$ cat src/rtl/if_fetch_pc_pkg.sv
// ----------------------------------------------------------------------------
// if_fetch_pc_pkg
// Shared definitions for the instruction-fetch front end:
//   - fetch_state_e : fetch FSM encoding (S_BOOT / S_RUN / S_WAIT, 2 bits)
//   - default reset PC and the NOP injected into IF/ID on bubbles
// ----------------------------------------------------------------------------
package if_fetch_pc_pkg;

    typedef enum logic [1:0] {
        S_BOOT = 2'd0,
        S_RUN  = 2'd1,
        S_WAIT = 2'd2
    } fetch_state_e;

    localparam logic [31:0] DEFAULT_RESET_PC  = 32'h0000_0000;
    localparam logic [31:0] DEFAULT_NOP_INSTR = 32'h0000_0000;

endpackage : if_fetch_pc_pkg

$ cat src/rtl/if_fetch_pc_if_id_reg.sv
// ----------------------------------------------------------------------------
// if_id_reg
// IF/ID pipeline register with kill (bubble) and hold controls.
// Ports:
//   clk_i, rst_i       clock, synchronous active-high reset
//   kill_i             replace the slot with NOP_INSTR and clear valid
//   hold_i             keep current contents (ignored when kill_i is set)
//   pc_i/pc4_i/instr_i fetch-side values captured when neither kill nor hold
//   pc_o/pc4_o/instr_o registered IF/ID contents
//   valid_o            slot holds a real instruction
// ----------------------------------------------------------------------------
module if_id_reg #(
    parameter int                 W         = 32,
    parameter logic [W-1:0]       NOP_INSTR = '0
) (
    input  logic         clk_i,
    input  logic         rst_i,
    input  logic         kill_i,
    input  logic         hold_i,
    input  logic [W-1:0] pc_i,
    input  logic [W-1:0] pc4_i,
    input  logic [W-1:0] instr_i,
    output logic [W-1:0] pc_o,
    output logic [W-1:0] pc4_o,
    output logic [W-1:0] instr_o,
    output logic         valid_o
);

    logic [W-1:0] pc_q, pc_d;
    logic [W-1:0] pc4_q, pc4_d;
    logic [W-1:0] instr_q, instr_d;
    logic         valid_q, valid_d;

    // Kill beats hold: a flushed slot must never survive a stall.
    // On kill the PC fields are left as they were; only instr/valid matter.
    always_comb begin
        pc_d    = pc_q;
        pc4_d   = pc4_q;
        instr_d = instr_q;
        valid_d = valid_q;
        if (kill_i) begin
            instr_d = NOP_INSTR;
            valid_d = 1'b0;
        end else if (!hold_i) begin
            pc_d    = pc_i;
            pc4_d   = pc4_i;
            instr_d = instr_i;
            valid_d = 1'b1;
        end
    end

    always_ff @(posedge clk_i) begin
        if (rst_i) begin
            pc_q    <= '0;
            pc4_q   <= '0;
            instr_q <= NOP_INSTR;
            valid_q <= 1'b0;
        end else begin
            pc_q    <= pc_d;
            pc4_q   <= pc4_d;
            instr_q <= instr_d;
            valid_q <= valid_d;
        end
    end

    assign pc_o    = pc_q;
    assign pc4_o   = pc4_q;
    assign instr_o = instr_q;
    assign valid_o = valid_q;

endmodule : if_id_reg

$ cat src/rtl/if_fetch_pc.sv
// ----------------------------------------------------------------------------
// if_fetch_pc
// Instruction-fetch front end: architectural PC register, next-PC selection,
// fetch FSM and the IF/ID boundary register.
// Ports:
//   clk, rst                      clock, synchronous active-high reset
//   pc_addr                       current PC (to PC+4 adder and imem)
//   pc_plus4                      external adder result for pc_addr
//   imem_rdata, imem_ready        instruction memory read data / data valid
//   branch_taken, branch_target   redirect from EX
//   jump, jump_target             redirect from ID
//   stall                         hazard unit: hold PC and IF/ID
//   flush                         kill IF/ID contents
//   if_id_pc/pc4/instr/valid      IF/ID register contents for decode
// ----------------------------------------------------------------------------
module if_fetch_pc
    import if_fetch_pc_pkg::*;
#(
    parameter int                           instruction_width = 32,
    parameter logic [instruction_width-1:0] RESET_PC          = DEFAULT_RESET_PC,
    parameter logic [instruction_width-1:0] NOP_INSTR         = DEFAULT_NOP_INSTR
) (
    input  logic                         clk,
    input  logic                         rst,
    output logic [instruction_width-1:0] pc_addr,
    input  logic [instruction_width-1:0] pc_plus4,
    input  logic [instruction_width-1:0] imem_rdata,
    input  logic                         imem_ready,
    input  logic                         branch_taken,
    input  logic [instruction_width-1:0] branch_target,
    input  logic                         jump,
    input  logic [instruction_width-1:0] jump_target,
    input  logic                         stall,
    input  logic                         flush,
    output logic [instruction_width-1:0] if_id_pc,
    output logic [instruction_width-1:0] if_id_pc4,
    output logic [instruction_width-1:0] if_id_instr,
    output logic                         if_id_valid
);

    localparam int W = instruction_width;

    fetch_state_e state_q, state_d;
    logic [W-1:0] pc_q, pc_d;
    logic         redirect;
    logic         ifid_kill;
    logic         ifid_hold;

    assign redirect = branch_taken | jump;

    always_comb begin
        state_d   = state_q;
        pc_d      = pc_q;
        ifid_kill = 1'b1;
        ifid_hold = 1'b0;
        case (state_q)
            // First cycle after reset: PC settles at RESET_PC, nothing fetched yet.
            S_BOOT: begin
                state_d = S_RUN;
            end
            S_RUN, S_WAIT: begin
                // Branch resolves in EX, older than the jump in ID, so it wins.
                // Redirects bypass stall; targets are forced word-aligned.
                if (branch_taken) begin
                    pc_d = {branch_target[W-1:2], 2'b00};
                end else if (jump) begin
                    pc_d = {jump_target[W-1:2], 2'b00};
                end else if (stall || !imem_ready) begin
                    pc_d = pc_q;
                end else begin
                    pc_d = pc_plus4;
                end

                if (state_q == S_RUN && !redirect && !imem_ready) begin
                    state_d = S_WAIT;
                end else if (state_q == S_WAIT && (imem_ready || redirect)) begin
                    state_d = S_RUN;
                end

                // A missing imem response only bubbles IF/ID when not stalled;
                // under stall the slot simply holds.
                ifid_kill = redirect || flush || (!stall && !imem_ready);
                ifid_hold = stall;
            end
            default: begin
                state_d = S_BOOT;
            end
        endcase
    end

    always_ff @(posedge clk) begin
        if (rst) begin
            state_q <= S_BOOT;
            pc_q    <= RESET_PC;
        end else begin
            state_q <= state_d;
            pc_q    <= pc_d;
        end
    end

    assign pc_addr = pc_q;

    if_id_reg #(
        .W         (W),
        .NOP_INSTR (NOP_INSTR)
    ) u_if_id_reg (
        .clk_i   (clk),
        .rst_i   (rst),
        .kill_i  (ifid_kill),
        .hold_i  (ifid_hold),
        .pc_i    (pc_q),
        .pc4_i   (pc_plus4),
        .instr_i (imem_rdata),
        .pc_o    (if_id_pc),
        .pc4_o   (if_id_pc4),
        .instr_o (if_id_instr),
        .valid_o (if_id_valid)
    );

endmodule : if_fetch_pc

$ cat config.mk
export PLATFORM = ihp-sg13g2
export DESIGN_NAME = if_fetch_pc
export DESIGN_NICKNAME = d
export VERILOG_FILES = /design/src/rtl/if_fetch_pc_pkg.sv /design/src/rtl/if_fetch_pc_if_id_reg.sv /design/src/rtl/if_fetch_pc.sv
export SDC_FILE = /design/constraint.sdc
export NUM_CORES = 1
export LEC_CHECK = 0
export BUFFER_PORTS_ARGS = -buffer_cell sg13g2_buf_2
export CAP_MARGIN = 20
export CORE_ASPECT_RATIO = 0.9
export CORE_UTILIZATION = 47
export CTS_CLUSTER_DIAMETER = 60
export CTS_CLUSTER_SIZE = 7
export DETAILED_ROUTE_END_ITERATION = 16
export GPL_ROUTABILITY_DRIVEN = 0
export HOLD_SLACK_MARGIN = 0.15
export PLACE_DENSITY = 0.87
export SLEW_MARGIN = 10
export SYNTH_ARGS = -nofsm -noshare
export SYNTH_HDL_FRONTEND = slang
export SYNTH_HIERARCHICAL = 1
export SYNTH_SLANG_ARGS = --single-unit
$ cat constraint.sdc
create_clock -name clk -period 1.2 [get_ports clk]
set_input_delay 0.06 -clock clk [delete_from_list [all_inputs] [get_ports clk]]
set_output_delay 0.06 -clock clk [all_outputs]
set_load 0.03 [all_outputs]
==> summary.md, run 1 <==
| Metric | Value |
|---|---|
| Sink Count | 131 |
| Crit path from | state_q[0] |
| Clk Latency, worst-skew pair | 370 ps |
| DRT Pass-1 Iters | 5 |
| Metal2 wire length | 21410 µm |
| Failing checks | fanout limit, setup timing |
| Cells after Synth | 652 |
| Post-synth top area share | 51.77% |
| Die H | 189.1 µm |
| Hold_sp | jump |
| Fraction of layout cells with a size suffix above 1 | 28.06% |
| Crit-path max FO | 8 |
| Tmin final | 1207 ps |
| CP endpoint kind | register |
| Tap Count | 0 |
| Clk pwr share | 43.0% |
| Syn Area/Cell | 19.01 µm² |
| Maximum number of pins on one net before global-route repair | 17 |
| Final worst path period share | 100.6% |
| Detailed Route Iter0 Violations | 751 |
| Worst Path Arrival | 1460 ps |
| Distinct cell type count after synthesis | 23 |
| Worst clock skew | 12.72 ps |
| Hold Crit Class | in -> reg |
| PortBufs | 259 |
| FMAX | 828.7 MHz |
| Startpoint type of the worst setup path | register |
| Setup TNS | -7.555 ps |
| Row count | 40 |
| CTS tree | built |
| Commonest cells after routing, fill and taps aside | buf_2 (281), dlygate4sd3_1 (134), tiehi (131) |
| Worst Setup Slack, final | -6.739 ps |
| Required time of the critical path | 1450 ps |
| GRT Resource Usage Total | 13.47% |
| IO Pins | 264 |
| Clock transition at path regs | 20 ps |
| Final Hold Slack | 227.5 ps |
| Grt ovf | 0 |
| Total wire length | 41550 µm |
| Primary FF master, synth | dfrbpq_1 |
| Ys Warns | 4 |
| Dpl cells | 1077 |
| Worst IR drop on VDD | 10540 µV |
| Hold Path Stages | 6 |
| Status | complete, but fails checks |
| Synth top area cells | dfrbpq_1 (52%), mux2_1 (14%), nor2b_1 (9.4%) |
| Metal3 Wirelength | 15180 µm |
| R2R Setup Slk | -7 ps |
| Crit path kind | reg -> reg |
| Area leader, netlist | dfrbpq_1 |
| Overall Power | 13270 µW |
| Non-filler cells, final | 1283 |
| Relative slew margins | 90.23% |
| DR WL/cell | 32.38 µm |
| Setup violations, final | 3 |
| Final Hold Violating Endpoints | 0 |
| Clock Tree Buf Depth | 3 |
| Htree depth | 5 |
| Worst r2r path cells | 8 |
| Worst Hold End | pc_addr[19] |
| Final ANT Viol Nets | 0 |
| Initial Util | 47.98% |
| Die ar. | 38980 µm² |
| Placed Area | 15710 µm² |
| Worst-margin pin slew | 244.9 ps |
| Vias per inst | 5.834 |
| Worst R2R Start | state_q[0] |
| Vias in the first global route | 7137 |
| DR WL Metal4 | 4940 µm |
| Final instance area | 19870 µm² |
| Power per cell area | 668.1 nW/µm² |
| Fin. max-slew vios | 0 |
| RSZ-0062 raised after global routing | yes |
| First-pass GRT wire length | 57630 µm |
| Register share of total power | 46.2% |
| Area growth, synth to finish | 60.29% |
| Combinational power share | 10.9% |
| Max-fanout violation count | 1 |
| Num CTS Buffers | 49 |
| Cell leakage power | 0.5842 µW |
| Commonest non-fill, non-tap cell in the layout | buf_2 |
| Seq/Total Area, Yosys | 51.77% |
| Layout fillers | 970 |
| Initial antenna violation count | 0 |
| HPWL after DPL | 24310 µm |
| Number of diodes | 0 |
| Max Cap Viol | 0 |
| Psw | 2458 µW |
| Yosys reg bits | 131 |
| Internal power | 10820 µW |
| DIE WIDTH | 206.2 µm |
| R2R Path End | u_if_id_reg/pc_o[16] |
| Clock tree root buffer cell | buf_8 |
| Switching part of the total power | 18.52% |
| Final #Nets | 1417 |
| Core area | 25840 µm² |
| Vias after detailed routing | 7485 |
| DRC violations left | 0 |
| Synth Cell Area | 12400 µm² |
-- routing by layer --
metal	vias up	global-route usage, %	part of all wire, %
Metal2	3526	35.71	52
Metal3	528	17.46	37
Metal5	-	0	0.041
Metal4	4	2.892	12
Metal1	3427	-	-
-- synth_stat cells (all sizes together), types with 2 or more instances --
cell / count
mux2: 94
nor2: 6
nand3b: 30
a21oi: 36
or2: 4
tiehi: 2
nand2: 35
nor2b: 129
nand2b: 62
nand4: 2
dfrbpq: 131
o21ai: 61
buf: 55
-- layout make-up --
type | instances | area, µm² | share of cell area, %
Sequential cell | 131 | 6419 | 32.31
Clock buffer | 49 | 1504 | 7.570
Timing Repair Buffer | 505 | 5859 | 29.49
Multi-Input combinational cell | 463 | 5115 | 25.74
Tie cell | 131 | 950.7 | 4.785
Clock inverter | 3 | 16.33 | 0.08218
Inverter | 1 | 5.443 | 0.02739
-- registers in the layout, summed over array words and instances (netlist names) --
signal	cells
pc_addr	32
u_if_id_reg/valid_o	1
state_q	2
u_if_id_reg/pc4_o	32
u_if_id_reg/pc_o	32
u_if_id_reg/instr_o	32
-- repair_timing --
item,4_1_cts,5_1_grt
gates resized for setup,0,46
setup endpoints to repair,0,115
hold buffers,135,2
setup buffers,0,21
hold endpoints to repair,104,1
-- worst max-delay path, stage by stage (launching register included) --
cell and delay, ps:
dfrbpq_2 190, xor2_1 130, and2_2 140, buf_1 90, nor2_2 90, buf_8 110
buf_8 90, buf_8 80, mux2_1 160
-- metrics by stage --
stage / setup WS, ps / utilization (%)
floorplan: 68.32 / -
global placement: 56.38 / 60.74
detailed placement: 16.37 / 60.80
CTS: 14.33 / 75.22
global route: -75.57 / 76.90
finish: -6.739 / 76.90
-- worst max path at each step --
stage,cells after the start,endpoint,slack [ps]
final,8,u_if_id_reg/pc_o[16],-7
after global routing,6,u_if_id_reg/pc_o[21],-80
after CTS,6,u_if_id_reg/instr_o[20],10
after detailed placement,6,u_if_id_reg/pc4_o[25],20
after global placement,6,u_if_id_reg/pc4_o[23],60
after floorplan,8,u_if_id_reg/pc_o[10],70
-- power by group through the flow --
stage	combinational, µW	clock [µW]	sequential (µW)
finish	1440	5700	6130
CTS	1270	5600	6130
global placement	943	0	6170
floorplan	524	0	6250
detailed placement	963	0	6170
global route	1520	5930	6140
-- kinds of logic (layout without fill, tap and decap cells) --
group           after synthesis  in the layout  share of synthesized area, %
flops                       131            131                         51.77
mux                          94             94                         13.76
simple gates                270            270                         20.10
xor+xnor                      1              1                        0.1171
compound gates               98             98                         7.201
other cells                   2            131                        0.1171
buf+inv                      56            558                         6.938
Power figures use the tool's default switching activity.
==> inputs of run 2 (changes only) <==
- SYNTH_HIERARCHICAL: 1 -> not set
==> summary.md, run 2 <==
| Metric | Value |
|---|---|
| Grt ovf | 0 (unchanged) |
| Clock Tree Buf Depth | 3 (unchanged) |
| Initial Util | 48.66% (+0.69 points) |
| RSZ-0062 raised after global routing | yes |
| Vias per inst | 5.346 (-8.4%) |
| Distinct cell type count after synthesis | 27 (+17%) |
| Max-fanout violation count | 1 (unchanged) |
| Max Cap Viol | 0 (unchanged) |
| Tmin final | 1178 ps (-28.88 ps) |
| Seq/Total Area, Yosys | 50.33% (-1.4 points) |
| CP endpoint kind | register |
| Worst Path Arrival | 1410 ps (-50 ps) |
| Crit-path max FO | 7 (-1) |
| Top-count cell post-synth | dfrbpq_1 |
| CP max stage cell | nor4_2 |
| Hold Crit Class | in -> reg |
| Syn Area/Cell | 19.62 µm² (+3.2%) |
| Final Hold Violating Endpoints | 0 (unchanged) |
| Worst-margin pin slew | 277.7 ps (+32.87 ps) |
| Post-Place Setup Slack | -25.62 ps (-41.98 ps) |
| Sink Count | 131 (unchanged) |
| Maximum number of pins on one net before global-route repair | 17 (unchanged) |
| Detailed Route Iter0 Violations | 455 (-39%) |
| First-pass GRT wire length | 52680 µm (-8.6%) |
| Commonest cells after routing, fill and taps aside | buf_2 (284), dlygate4sd3_1 (136), tiehi (131) |
| Delay-heaviest family, CP | simple AND/OR/NAND/NOR gates |
| Primary FF master, synth | dfrbpq_1 |
| DRT Pass-1 Iters | 5 (unchanged) |
| Vias in the first global route | 6977 (-2.2%) |
| Total wire length | 35880 µm (-14%) |
| Power per cell area | 653.8 nW/µm² (-2.1%) |
| Worst clock skew | 4.254 ps (-8.464 ps) |
| GRT Resource Usage Total | 11.80% (-1.7 points) |
| Initial antenna violation count | 0 (unchanged) |
| Setup TNS | 0 ps (+7.555 ps) |
| Cell leakage power | 0.6189 µW (+5.9%) |
| Final ANT Viol Nets | 0 (unchanged) |
| Fin. max-slew vios | 0 (unchanged) |
| Fin util | 75.04% (-1.9 points) |
| Non-filler cells, final | 1265 (-1.4%) |
| Commonest non-fill, non-tap cell in the layout | buf_2 |
| Yosys reg bits | 131 (unchanged) |
| Setup violations, final | 0 (-3) |
| DIE WIDTH | 208.6 µm (+1.2%) |
| Area leader, netlist | dfrbpq_1 |
| DRC violations left | 0 (unchanged) |
| HPWL after DPL | 23660 µm (-2.7%) |
| Worst Path Buf+Inv | 3 (-1) |
| Worst Setup Slack, final | 22.14 ps (+28.88 ps) |
| Synth top area cells | dfrbpq_1 (50%), nand2_2 (10%), a21oi_2 (6.9%) |
| Crit path kind | reg -> reg |
| Relative slew margins | 88.92% (-1.3 points) |
| Clk Latency, worst-skew pair | 360 ps (about the same) |
| Placed Area | 15710 µm² (unchanged) |
| Failing checks | fanout limit |
| FMAX | 849.0 MHz (+2.5%) |
| CP max stage delay | 270 ps (+80 ps) |
| Row count | 40 (unchanged) |
| Ys Warns | 1 (-3) |
| Cells after Synth | 650 (-0.31%) |
| Worst IR drop on VDD | 13360 µV (+27%) |
| Most used cell, CP | buf_16 |
| Number of diodes | 0 (unchanged) |
| Clock transition at path regs | 20 ps (about the same) |
| Crit-path cells | xnor2_1 -> nor4_2 -> buf_8 -> buf_16 -> buf_16 -> nand2_2 -> a21oi_2 |
| Synth Cell Area | 12750 µm² (+2.9%) |
| Core area | 26200 µm² (+1.4%) |
| Die H | 191.3 µm (+1.2%) |
| Vias after detailed routing | 6763 (-9.6%) |
| Area growth, synth to finish | 54.20% |
| Num CTS Buffers | 49 (unchanged) |
| Startpoint type of the worst setup path | register |
| Fraction of layout cells with a size suffix above 1 | 44.98% (+17 points) |
| Required time of the critical path | 1440 ps (about the same) |
| DR WL/cell | 28.36 µm (-12%) |
| PortBufs | 259 (unchanged) |
| IO Pins | 264 (unchanged) |
| Final #Nets | 1399 (-1.3%) |
| Status | complete, but fails checks |
| Final worst path period share | 98.16% (-2.4 points) |
| CTS tree | built |
| Htree depth | 5 (unchanged) |
| Tap Count | 0 (unchanged) |
| Dpl cells | 1068 (-0.84%) |
| Final instance area | 19660 µm² (-1.1%) |
| Clock tree root buffer cell | buf_8 |
| Commonest cells post-synth | dfrbpq_1 (131), nand2_2 (120), a21oi_2 (61), o21ai_1 (61), a21oi_1 (40) |
| Die ar. | 39900 µm² (+2.3%) |
| Post-synth top area share | 50.33% (-1.4 points) |
==> run 2: final timing paths <==
kind                        start                endpoint  slack (ps)  depth (start not counted)
max                    state_q[0]    u_if_id_reg.pc_o[20]          20                          7
min                         stall  u_if_id_reg.instr_o[6]         120                          4
max reg2reg            state_q[0]    u_if_id_reg.pc_o[20]          20                          7
min reg2reg  u_if_id_reg.pc_o[16]    u_if_id_reg.pc_o[16]         300                          2
==> run 2: per-layer routing <==
metal / global-route usage [%] / part of all wire (%) / wire length (µm) / vias to the layer above
Metal1: - / - / - / 3382
Metal4: 0.5168 / 4.6 / 1640 / 0
Metal2: 31.44 / 56 / 20020 / 3134
Metal3: 16.73 / 40 / 14210 / 247
Metal5: 0 / 0 / 0 / -
==> run 2: power by group <==
group | internal (µW) | switching (µW)
Combinational | 626 | 551
Clock | 3950 | 1610
Sequential | 6050 | 63.0
Total | 10600 | 2220
==> run 2: cell families (layout without fill, tap and decap cells) <==
| kind of cell | count (synthesis) | count (layout) | synth area share, % |
|---|---|---|---|
| compound gates | 164 | 164 | 14.33 |
| xor+xnor | 1 | 1 | 0.1138 |
| buf+inv | 57 | 542 | 8.965 |
| flops | 131 | 131 | 50.33 |
| mux | 30 | 30 | 4.269 |
| other cells | 1 | 131 | 0.05692 |
| simple gates | 266 | 266 | 21.93 |
==> run 2: area by class of cell <==
class / count / area, µm²
clock buffer: 49 / 1504
clock inverter: 3 / 16.33
sequential: 131 / 6421
tie: 131 / 950.7
timing repair buffer: 489 / 5563
fill: 1005 / 6539
multi-input combinational: 461 / 5200
inverter: 1 / 5.443
==> run 2: timing repair <==
item,in CTS,in global routing
pin swaps,1,5
hold endpoints to repair,108,0
endpoints found under the setup margin,24,90
gates resized for setup,1,24
hold buffers,137,0
cloned,0,0
setup buffers,1,8
==> run 2: tightest hold or removal path, cell delays in order <==
cell     delay, ps
buf_2           80
buf_1          140
a21oi_1        130
nor2_2          40
==> run 2: per-stage QoR <==
step | hold WS (ps) | total power (µW)
3_5_place_dp | 240.3 | 6983
5_1_grt | 179.2 | 13200
2_1_floorplan | 120.7 | 6666
3_3_place_gp | 232.3 | 6969
6_report | 116.0 | 12850
4_1_cts | 154.0 | 12830
==> inputs of run 3 (changes only) <==
- RECOVER_POWER: not set -> 50
==> summary.md, run 3 (synthesis gave the netlist of run 2 again) <==
| Metric | Value |
|---|---|
| Register share of total power | 47.6% (about the same) |
| Placed Area | 15710 µm² (unchanged) |
| Most used cell, CP | buf_16 |
| Final ANT Viol Nets | 0 (unchanged) |
| CTS tree | built |
| Non-filler cells, final | 1265 (unchanged) |
| Cell leakage power | 0.6128 µW (-0.99%) |
| Crit-path max FO | 7 (unchanged) |
| Fin. max-slew vios | 0 (unchanged) |
| Commonest cells after routing, fill and taps aside | buf_2 (169), buf_1 (166), dlygate4sd3_1 (136) |
| Failing checks | fanout limit |
| Final #Nets | 1399 (unchanged) |
| GRT Resource Usage Total | 11.80% (unchanged) |
| First-pass GRT wire length | 52680 µm (unchanged) |
| Sink Count | 131 (unchanged) |
| CP endpoint kind | register |
| Worst-margin pin slew | 277.4 ps (-0.3545 ps) |
| Final Hold Violating Endpoints | 0 (unchanged) |
| Status | complete, but fails checks |
| Initial antenna violation count | 0 (unchanged) |
| Crit path kind | reg -> reg |
| Switching part of the total power | 17.32% (about the same) |
| Final Hold Slack | 111.6 ps (-4.425 ps) |
| FMAX | 850.5 MHz (+0.18%) |
| Metal2 wire length | 20030 µm (about the same) |
| Startpoint type of the worst setup path | register |
| Worst Path Arrival | 1410 ps (about the same) |
| Clk Latency, worst-skew pair | 360 ps (about the same) |
| Overall Power | 12840 µW (-0.11%) |
| Power per cell area | 660.0 nW/µm² (+0.96%) |
| Dpl cells | 1068 (unchanged) |
| Clock tree root buffer cell | buf_8 |
| Fraction of layout cells with a size suffix above 1 | 35.89% (-9.1 points) |
| HPWL after DPL | 23660 µm (unchanged) |
| Clk pwr share | 43.3% (about the same) |
| Max Cap Viol | 0 (unchanged) |
| Row count | 40 (unchanged) |
| Grt ovf | 0 (unchanged) |
| Clock transition at path regs | 20 ps (about the same) |
| DRT Pass-1 Iters | 5 (unchanged) |
| Num CTS Buffers | 49 (unchanged) |
| Commonest non-fill, non-tap cell in the layout | buf_2 |
| CP max stage cell | nor4_2 |
| Core area | 26200 µm² (unchanged) |
| RSZ-0062 raised after global routing | yes |
| Required time of the critical path | 1440 ps (about the same) |
| Maximum number of pins on one net before global-route repair | 17 (unchanged) |
| Vias per inst | 5.342 (about the same) |
| Die ar. | 39900 µm² (unchanged) |
| Max-fanout violation count | 1 (unchanged) |
| DIE WIDTH | 208.6 µm (unchanged) |
| DR WL/cell | 28.24 µm (-0.43%) |
| Tap Count | 0 (unchanged) |
| PortBufs | 259 (unchanged) |
| IO Pins | 264 (unchanged) |
| Hold Crit Class | in -> reg |
| Number of diodes | 0 (unchanged) |
| Internal power | 10620 µW (-0.13%) |
| Total wire length | 35720 µm (-0.43%) |
| Area growth, synth to finish | 52.57% |
| Detailed Route Iter0 Violations | 471 (+3.5%) |
| Vias after detailed routing | 6757 (-0.089%) |
| Combinational power share | 9.1% (about the same) |
| Worst clock skew | 4.310 ps (+0.05585 ps) |
| Vias in the first global route | 6977 (unchanged) |
| DRC violations left | 0 (unchanged) |
| Clock Tree Buf Depth | 3 (unchanged) |
| Die H | 191.3 µm (unchanged) |
| Relative slew margins | 88.94% (about the same) |
| Metal3 Wirelength | 14150 µm (-0.46%) |
| Tmin final | 1176 ps (-2.127 ps) |
| CP max stage delay | 270 ps (about the same) |
| Worst IR drop on VDD | 13370 µV (about the same) |
| Final instance area | 19450 µm² (-1.1%) |
| DR WL Metal4 | 1547 µm (-5.7%) |
| Setup violations, final | 0 (unchanged) |
| Setup TNS | 0 ps (unchanged) |
| Initial Util | 48.66% (unchanged) |
| Htree depth | 5 (unchanged) |
| Psw | 2224 µW (about the same) |
| Crit-path cells | xnor2_1 -> nor4_2 -> buf_8 -> buf_16 -> buf_16 -> nand2_2 -> a21oi_2 |
| Final worst path period share | 97.98% (-0.18 points) |
[run 3: changes by cell type in the layout (fill, tap and decap cells not counted)]
| cell | before | now |
|---|---|---|
| buf_2 | 284 | 169 |
| buf_1 | 51 | 166 |
[run 3: routing by layer]
| layer | GRT usage (%) | part of all wire (%) | up-vias |
|---|---|---|---|
| Metal1 | - | - | 3380 |
| Metal2 | 31.44 | 56 | 3148 |
| Metal3 | 16.73 | 40 | 229 |
| Metal4 | 0.5168 | 4.3 | 0 |
| Metal5 | 0 | 0 | - |
[run 3: cell type report]
cell class	instances	area (µm²)
Fill cell	1077	6748
Sequential cell	131	6421
Timing Repair Buffer	489	5354
Multi-Input combinational cell	461	5200
Clock buffer	49	1504
Tie cell	131	950.7
Clock inverter	3	16.33
Inverter	1	5.443
[run 3: critical path: cells and delay by family, from the launching register on]
family	cells	cell delay, ps
AND/OR/NAND/NOR	2	320
AO/OA/AOI/OAI	1	70
XOR/XNOR	1	150
flip-flops	1	180
buffers and inverters	3	310
[run 3: power by group through the flow]
stage	clock [µW]	combinational, µW	sequential [µW]
global route	5820	1250	6120
floorplan	0	434	6230
detailed placement	0	824	6160
finish	5560	1160	6110
CTS	5600	1120	6110
global placement	0	813	6160
[run 3: worst paths after layout]
kind	slack (ps)	cells after the start	to	from
max	20	7	u_if_id_reg.pc_o[20]	state_q[0]
min	110	4	u_if_id_reg.instr_o[6]	stall
max reg2reg	20	7	u_if_id_reg.pc_o[20]	state_q[0]
min reg2reg	290	2	u_if_id_reg.pc_o[16]	u_if_id_reg.pc_o[16]
[run 3: per-stage QoR]
step / setup WS [ps] / utilization [%]
after floorplan: 228.1 / -
after global placement: 31.09 / 59.96
after detailed placement: -25.62 / 59.96
after CTS: 10.28 / 74.34
after global routing: -76.33 / 74.25
final: 24.27 / 74.25
[run 3: timing repair]
action / CTS / global route
pin swaps: 1 / 5
hold endpoints to repair: 108 / 0
setup buffers: 1 / 8
hold buffers: 137 / 0
setup endpoints to repair: 24 / 90
gates resized for setup: 1 / 24
